### src/rtl/if_prefetch_queue.sv
// Instruction-fetch stage: in-order memory port, prefetch FIFO of {pc, inst},
// credit-limited issue and redirect flush with stale-response dropping.
module if_prefetch_queue #(
    parameter int unsigned       ADDR_W   = 32,
    parameter int unsigned       INST_W   = 32,
    parameter int unsigned       DEPTH    = 4,
    parameter logic [ADDR_W-1:0] RESET_PC = '0
) (
    input  logic              clk,
    input  logic              rst,
    input  logic              flush_i,
    input  logic [ADDR_W-1:0] redirect_pc_i,
    input  logic              stall_i,
    output logic              mem_req_o,
    output logic [ADDR_W-1:0] mem_addr_o,
    input  logic              mem_ready_i,
    input  logic              mem_valid_i,
    input  logic [INST_W-1:0] mem_data_i,
    output logic              valid_o,
    output logic [ADDR_W-1:0] pc_o,
    output logic [INST_W-1:0] inst_o,
    output logic              stall_req_o
);
    localparam int unsigned PW = $clog2(DEPTH);
    localparam int unsigned CW = PW + 1;

    typedef struct packed {
        logic [ADDR_W-1:0] pc;
        logic [INST_W-1:0] inst;
    } entry_t;

    entry_t            fifo_q [DEPTH];
    logic [PW-1:0]     rd_ptr;
    logic [PW-1:0]     wr_ptr;
    logic [CW-1:0]     count;
    logic [CW-1:0]     outst;
    logic [CW-1:0]     drop;
    logic [ADDR_W-1:0] fetch_pc;
    logic [ADDR_W-1:0] resp_pc;
    logic [CW:0]       credit;
    logic              issue;
    logic              push;
    logic              pop;
    logic              resp_drop;

    // FIFO occupancy plus in-flight requests never exceeds DEPTH, so a push
    // always finds a free slot.
    assign credit      = {1'b0, count} + {1'b0, outst};
    assign mem_req_o   = !rst && !flush_i && (credit < (CW+1)'(DEPTH));
    assign mem_addr_o  = fetch_pc;
    assign issue       = mem_req_o && mem_ready_i;
    assign resp_drop   = mem_valid_i && (drop != '0);
    assign push        = mem_valid_i && (drop == '0) && !flush_i;
    assign valid_o     = !rst && (count != '0);
    assign pop         = valid_o && !stall_i && !flush_i;
    assign pc_o        = valid_o ? fifo_q[rd_ptr].pc : '0;
    assign inst_o      = valid_o ? fifo_q[rd_ptr].inst : '0;
    assign stall_req_o = !rst && (count == '0);

    always_ff @(posedge clk) begin
        if (rst) begin
            fetch_pc <= RESET_PC;
            resp_pc  <= RESET_PC;
            rd_ptr   <= '0;
            wr_ptr   <= '0;
            count    <= '0;
            outst    <= '0;
            drop     <= '0;
        end else if (flush_i) begin
            // Everything still in flight, minus this cycle's response, is stale.
            fetch_pc <= redirect_pc_i;
            resp_pc  <= redirect_pc_i;
            rd_ptr   <= '0;
            wr_ptr   <= '0;
            count    <= '0;
            outst    <= outst - CW'(mem_valid_i);
            drop     <= outst - CW'(mem_valid_i);
        end else begin
            if (issue) begin
                fetch_pc <= fetch_pc + ADDR_W'(4);
            end
            if (push) begin
                resp_pc <= resp_pc + ADDR_W'(4);
                wr_ptr  <= wr_ptr + PW'(1);
            end
            if (pop) begin
                rd_ptr <= rd_ptr + PW'(1);
            end
            if (resp_drop) begin
                drop <= drop - CW'(1);
            end
            count <= count + CW'(push) - CW'(pop);
            outst <= outst + CW'(issue) - CW'(mem_valid_i);
        end
    end

    always_ff @(posedge clk) begin
        if (push) begin
            fifo_q[wr_ptr] <= '{pc: resp_pc, inst: mem_data_i};
        end
    end

endmodule

### config.mk
export PLATFORM = ihp-sg13g2
export DESIGN_NAME = if_prefetch_queue
export DESIGN_NICKNAME = d
export VERILOG_FILES = /design/src/rtl/if_prefetch_queue.sv
export SDC_FILE = /design/constraint.sdc
export NUM_CORES = 1
export LEC_CHECK = 0
export ABC_AREA = 0
export BUFFER_PORTS_ARGS = -buffer_cell sg13g2_buf_1
export CAP_MARGIN = 15
export CELL_PAD_IN_SITES_DETAIL_PLACEMENT = 0
export CELL_PAD_IN_SITES_GLOBAL_PLACEMENT = 2
export CORE_MARGIN = 20
export CORE_UTILIZATION = 30
export DETAILED_ROUTE_END_ITERATION = 8
export PLACE_DENSITY_LB_ADDON = 0.3
export SLEW_MARGIN = 20
export SYNTH_ARGS = -nofsm -noshare
export SYNTH_HDL_FRONTEND = slang
export SYNTH_SLANG_ARGS = --single-unit
### constraint.sdc
create_clock -name clk -period 2.3 [get_ports clk]
set_clock_uncertainty 0.2 [all_clocks]
set_input_delay 0.345 -clock clk [delete_from_list [all_inputs] [get_ports clk]]
set_output_delay 0.345 -clock clk [all_outputs]
set_load 0.005 [all_outputs]
==> results of run 1 <==
[logic make-up (layout without fill, tap and decap cells)]
kind of cell,Yosys count,in the layout,share of synthesized area
xor+xnor,45,45,0.0222
simple gates,310,310,0.0978
other cells,1,333,0.000247
mux,297,297,0.227
buf+inv,151,398,0.0450
compound gates,164,164,0.0532
flops,333,333,0.555
[path summary, 6_finish.rpt]
kind / startpoint / endpoint / slack (ns) / cells after the start
setup / recovery: flop / inst_o[0] / 0.19 / 5
hold / removal: redirect_pc_i[1] / mem_addr_o[1] / 0.06 / 3
setup reg to reg: mem_addr_o[3] / mem_addr_o[24] / 0.41 / 6
hold reg to reg: fifo_q[3][49] / fifo_q[3][49] / 0.08 / 2
[flip-flops by register name (all words and copies together) (netlist names), named ones only]
name	cells
count	3
drop	3
fifo_q	256
mem_addr_o	31
outst	3
rd_ptr	2
resp_pc	31
wr_ptr	2
[cells in the mapped netlist]
cell type  count  share of area
dfrbpq_1     333           0.55
mux2_1       233           0.14
and2_1        78          0.024
o21ai_1       71          0.022
buf_1         68          0.017
a21oi_1       66          0.020
mux4_1        64          0.083
nand2_1       63          0.016
buf_2         43          0.013
nor2_1        33         0.0081
xnor2_1       33          0.016
nand3_1       28         0.0086
inv_1         24         0.0044
nand4_1       24         0.0089
nor4_1        18         0.0067
a22oi_1       16         0.0059
xor2_1        12         0.0059
and3_1        11         0.0048
nor2b_1       11         0.0034
nor3_1        11         0.0034
buf_4         10         0.0049
a21o_1         7         0.0030
and4_1         6         0.0030
nand2b_1       6         0.0019
buf_8          5         0.0040
or2_1          5         0.0015
a221oi_1       4         0.0020
nand3b_1       4         0.0017
or4_1          4         0.0020
or3_1          3         0.0013
nor4_2         2         0.0015
buf_16         1         0.0015
nand2_2        1        0.00037
nand2b_2       1        0.00049
nor3_2         1        0.00056
tiehi          1        0.00025
[cell type report]
cell class / instances / area (um2) / area share
Timing Repair Buffer: 316 / 2570 / 0.0718
Sequential cell: 333 / 16300 / 0.456
Multi-Input combinational cell: 816 / 11800 / 0.328
Clock buffer: 58 / 2610 / 0.0729
Tie cell: 333 / 2420 / 0.0675
Inverter: 24 / 131 / 0.00365
[per-layer routing]
layer | global-route usage | vias up
Metal5 | 0 | -
Metal4 | 0 | 0
Metal3 | 0.119 | 67
Metal2 | 0.127 | 4886
Metal1 | - | 5822
[cell usage in the layout, fill, tap and decap left out, drive strengths merged, types with 4 or more instances in the layout]
cell type and instances:
buf 374, dfrbpq 333, tiehi 333, mux2 233, and2 78, o21ai 71
a21oi 66, mux4 64, nand2 64, nor2 33, xnor2 33, nand3 28
inv 24, nand4 24, nor4 20, a22oi 16, xor2 12, nor3 12
and3 11, nor2b 11, a21o 7, nand2b 7, and4 6, or2 5
or4 4, a221oi 4, nand3b 4
[worst register-to-register path, stage delays in order (launching register included)]
cell,delay (ns)
dfrbpq_1,0.24
nand4_1,0.32
nor4_2,0.35
buf_1,0.19
nand4_1,0.24
or3_1,0.19
nand4_1,0.05
[power breakdown]
part	internal, mW	switching [mW]
combinational	0.673	0.449
sequential	8.74	0.271
clock	3.63	1.84
[through the flow]
step	power, mW	hold WS [ns]
finish	15.6	0.0598
global route	16.1	0.0194
CTS	15.7	0.0174
detailed placement	10.2	0.0757
global placement	10.2	0.0713
floorplan	9.85	0.0622
==> metrics.txt, run 1 <==
outcome complete, no violations; P&R area growth vs syn 21.8%; Fillers 5977; Crit. End Element primary output; Vias 10800; Setup violations, final 0; setup TNS 0 ns; slowest stage delay, CP 0.32 ns; pre-CTS setup slack 0.202 ns; CTS max path bufs 3; Unique masters post-synth 36; total grt overflow 0; CP arrival 1.56 ns; Post-CTS Hold Buffers 0; DR iter-0 viols 295; Die ar. 125000 um2; CP Buf/Inv Count 3; Crit-path slowest cell dfrbpq_1; largest net degree at the start of global routing 9; VDD IR max 0.0122 V; routability congestion estimate 0.542; DR WL/cell 31.8 um; Die W 353 um; RSZ-0062 raised after global routing false; max-fanout violation count 0; critical path fanouts, max 8; yosys warns 1; Slew Viols, Final 0; DR pass1 iterations 6; chip height 353 um; final core occ 0.370; sequential element share of the synthesized area 0.555; Reg clk slew, reported paths 0.03 ns; mean area per synthesized cell 22.6 um2; Num CTS Buffers 51; shortest period the worst path allows 2.11 ns; DR WL Metal3 32200 um; CP cell instances buf_4 > buf_2 > mux4_1 > and2_1 > buf_1; antenna-violating nets left 0; WL Metal4 332 um; global-route wire length before repair 88800 um; Hold Path Class in2reg; relative slew slack 0.837; proportion of layout cells with a drive suffix above 1 0.0574; Row Count 82; cell family with most CP delay buffers and inverters; post-CTS setup buffers 0; placed cell areas 33200 um2; Worst Tran Pin Value 0.409 ns; DRT Metal2 WL 27300 um; Yosys reg bits 333; final period utilization 0.916; HPWL after DPL 46200 um; crit path kind reg2out; Power Density 436 nW/um2; P_leak 4020 nW; PortBufs 168; root buf cell buf_16; Initial Utilization 0.304; DP Cell Count 1822; post-cts sizing count 0; total track usage 0.0617; antenna fix cells 0; slack of the critical path 0.193 ns; Post-Layout Cell Count 1880; vias in the first global route 12000; Final nets 1945; top sig layer Metal4; maxcap violations 0; H-tree depth 3; antenna violations before repair 0; CP required 1.75 ns; core area 96900 um2; # DRC 0; nature of the critical path startpoint flop; Final Hold Fails 0; Max Fclk 0.475 GHz; Vias/cell 5.73; I/O pin total 169; TritonCTS clock tree built; worst skew pair latency 0.28 ns; cell count after synthesis 1301; mapped cell area 29400 um2; final instance area 35800 um2; CTS sink cnt 333; drt total wl 59800 um; Well Taps 0
Power figures use the tool's default switching activity.
==> run 2: changes to the inputs <==
--- a/config.mk
+++ b/config.mk
@@ -13,6 +13,7 @@
 export CORE_MARGIN = 20
 export CORE_UTILIZATION = 30
 export DETAILED_ROUTE_END_ITERATION = 8
+export HOLD_SLACK_MARGIN = 0.06
 export PLACE_DENSITY_LB_ADDON = 0.3
 export SLEW_MARGIN = 20
 export SYNTH_ARGS = -nofsm -noshare
==> constraint.sdc (replaced) <==
create_clock -name clk -period 2.29 [get_ports clk]
set_clock_uncertainty 0.2 [all_clocks]
set_input_delay 0.3435 -clock clk [delete_from_list [all_inputs] [get_ports clk]]
set_output_delay 0.3435 -clock clk [all_outputs]
set_load 0.005 [all_outputs]
==> run 2 against run 1 <==
  * Sequential power grew 0.4%
  * Worst setup slack gained 0.0027 ns
  * Clock power is essentially flat
  * Cell count grew 1.7%
  * Utilization grew 0.49 points
  * Combinational power grew 4%
  * Flip-flop and latch count is the same
==> metrics.txt, run 2 (synthesis gave the netlist of run 1 again) <==
outcome complete, no violations; nature of the critical path startpoint flop; antenna fix cells 0; VDD IR max 0.00464 V; # DRC 0; DR WL/cell 31.6 um; FF-to-FF setup slack 0.55 ns; CTS max path bufs 3; hold_sp fifo_q[2][55]; total power 15.7 mW; H-tree depth 3; max reg flops 256; register area 16300 um2; Num CTS Buffers 51; maxcap violations 0; max-fanout violation count 0; Final Hold Fails 0; R2R Path End mem_addr_o[22]; Row Count 82; core area 96900 um2; CP cell instances nor3_1 > nor2_1 > buf_8 > buf_1 > buf_1 > and2_1 > buf_1; Crit path top cell by count buf_1; proportion of layout cells with a drive suffix above 1 0.0586; CP required 1.75 ns; shortest period the worst path allows 2.09 ns; DR pass1 iterations 4; Initial Utilization 0.304; Crit. End Element primary output; Reg2Reg Depth 7; Power Density 433 nW/um2; Crit-path slowest cell nor3_1; most frequent cells in the layout dfrbpq_1, tiehi, buf_1; Die ar. 125000 um2; worst hold path endpoint fifo_q[2][55]; worst skew pair latency 0.29 ns; P&R area growth vs syn 23.4%; Reg clk slew, reported paths 0.02 ns; Final nets 1977; crit path kind reg2out; Die W 353 um; CTS sink cnt 333; Hold Path Depth 2; Vias 10800; P_leak 3990 nW; Hold Path Class reg2reg; relative slew slack 0.869; post-cts sizing count 0; CP Buf/Inv Count 4; Well Taps 0; area of the multi-input gates 11800 um2; global-route wire length before repair 91000 um; total grt overflow 0; final period utilization 0.915; Fillers 5987; root buf cell buf_16; reg2reg start count[2]; I/O pin total 169; antenna violations before repair 0; drt total wl 60400 um; Worst Tran Pin Value 0.329 ns; HPWL after DPL 46900 um; antenna-violating nets left 0; setup TNS 0 ns; slowest stage delay, CP 0.28 ns; Slew Viols, Final 0; Vias/cell 5.64; post-CTS setup buffers 0; DR iter-0 viols 348; routability congestion estimate 0.542; critical path fanouts, max 8; TritonCTS clock tree built; PortBufs 168; vias in the first global route 12200; largest net degree at the start of global routing 9; Max Fclk 0.477 GHz; chip height 353 um; total track usage 0.0628; CP arrival 1.55 ns; Largest Register fifo_q; cell family with most CP delay simple AND/OR/NAND/NOR gates; Setup violations, final 0; RSZ-0062 raised after global routing false
[run 2: layout make-up]
cell class | count | area share
multi-input combinational | 816 | 0.324
timing repair buffer | 348 | 0.0840
tie | 333 | 0.0666
sequential | 333 | 0.450
clock buffer | 58 | 0.0719
inverter | 24 | 0.00360
[run 2: worst max-delay path by stage]
stage	start	endpoint	slack [ns]	depth (start not counted)
final	count[1]	inst_o[26]	0.20	7
after global routing	count[1]	inst_o[23]	0.02	7
after CTS	count[1]	inst_o[26]	0.10	7
after global placement	flush_i	mem_addr_o[22]	0.27	8
after floorplan	flush_i	mem_addr_o[28]	0.65	8
after detailed placement	flush_i	mem_addr_o[22]	0.28	8
[run 2: report_power, final]
| group | switching (mW) | total (mW) | internal, mW |
|---|---|---|---|
| logic | 0.456 | 1.16 | 0.702 |
| registers | 0.273 | 9.05 | 8.78 |
| clock network | 1.84 | 5.50 | 3.65 |
[run 2: stage by stage]
step | instances | hold slack (ns) | setup slack (ns) | util | cell area (um2)
4_1_cts | 1906 | 0.0605 | 0.104 | 0.373 | 36200
3_5_place_dp | 1822 | 0.0764 | 0.284 | 0.342 | 33100
5_1_grt | 1912 | 0.0604 | 0.0228 | 0.375 | 36300
3_3_place_gp | 1822 | 0.0724 | 0.275 | 0.342 | 33100
2_1_floorplan | 1633 | 0.0622 | 0.646 | - | 31800
6_report | 1912 | 0.0811 | 0.195 | 0.375 | 36300
[run 2: tightest hold or removal path, stage by stage (launching register included)]
cell and delay, ns:
dfrbpq_1 0.17, nand2_1 0.04, o21ai_1 0.04
[run 2: repair_timing]
| action | in CTS | in global routing |
|---|---|---|
| hold buffers | 26 | 6 |
| hold endpoints to repair | 65 | 18 |
| endpoints found under the setup margin | 0 | 0 |
[run 2: per-layer routing]
layer / global-route usage / up-vias / routed length, um
Metal1: - / 5870 / -
Metal2: 0.128 / 4868 / 27400
Metal3: 0.122 / 48 / 32600
Metal4: 0 / 0 / 336
Metal5: 0 / - / 0
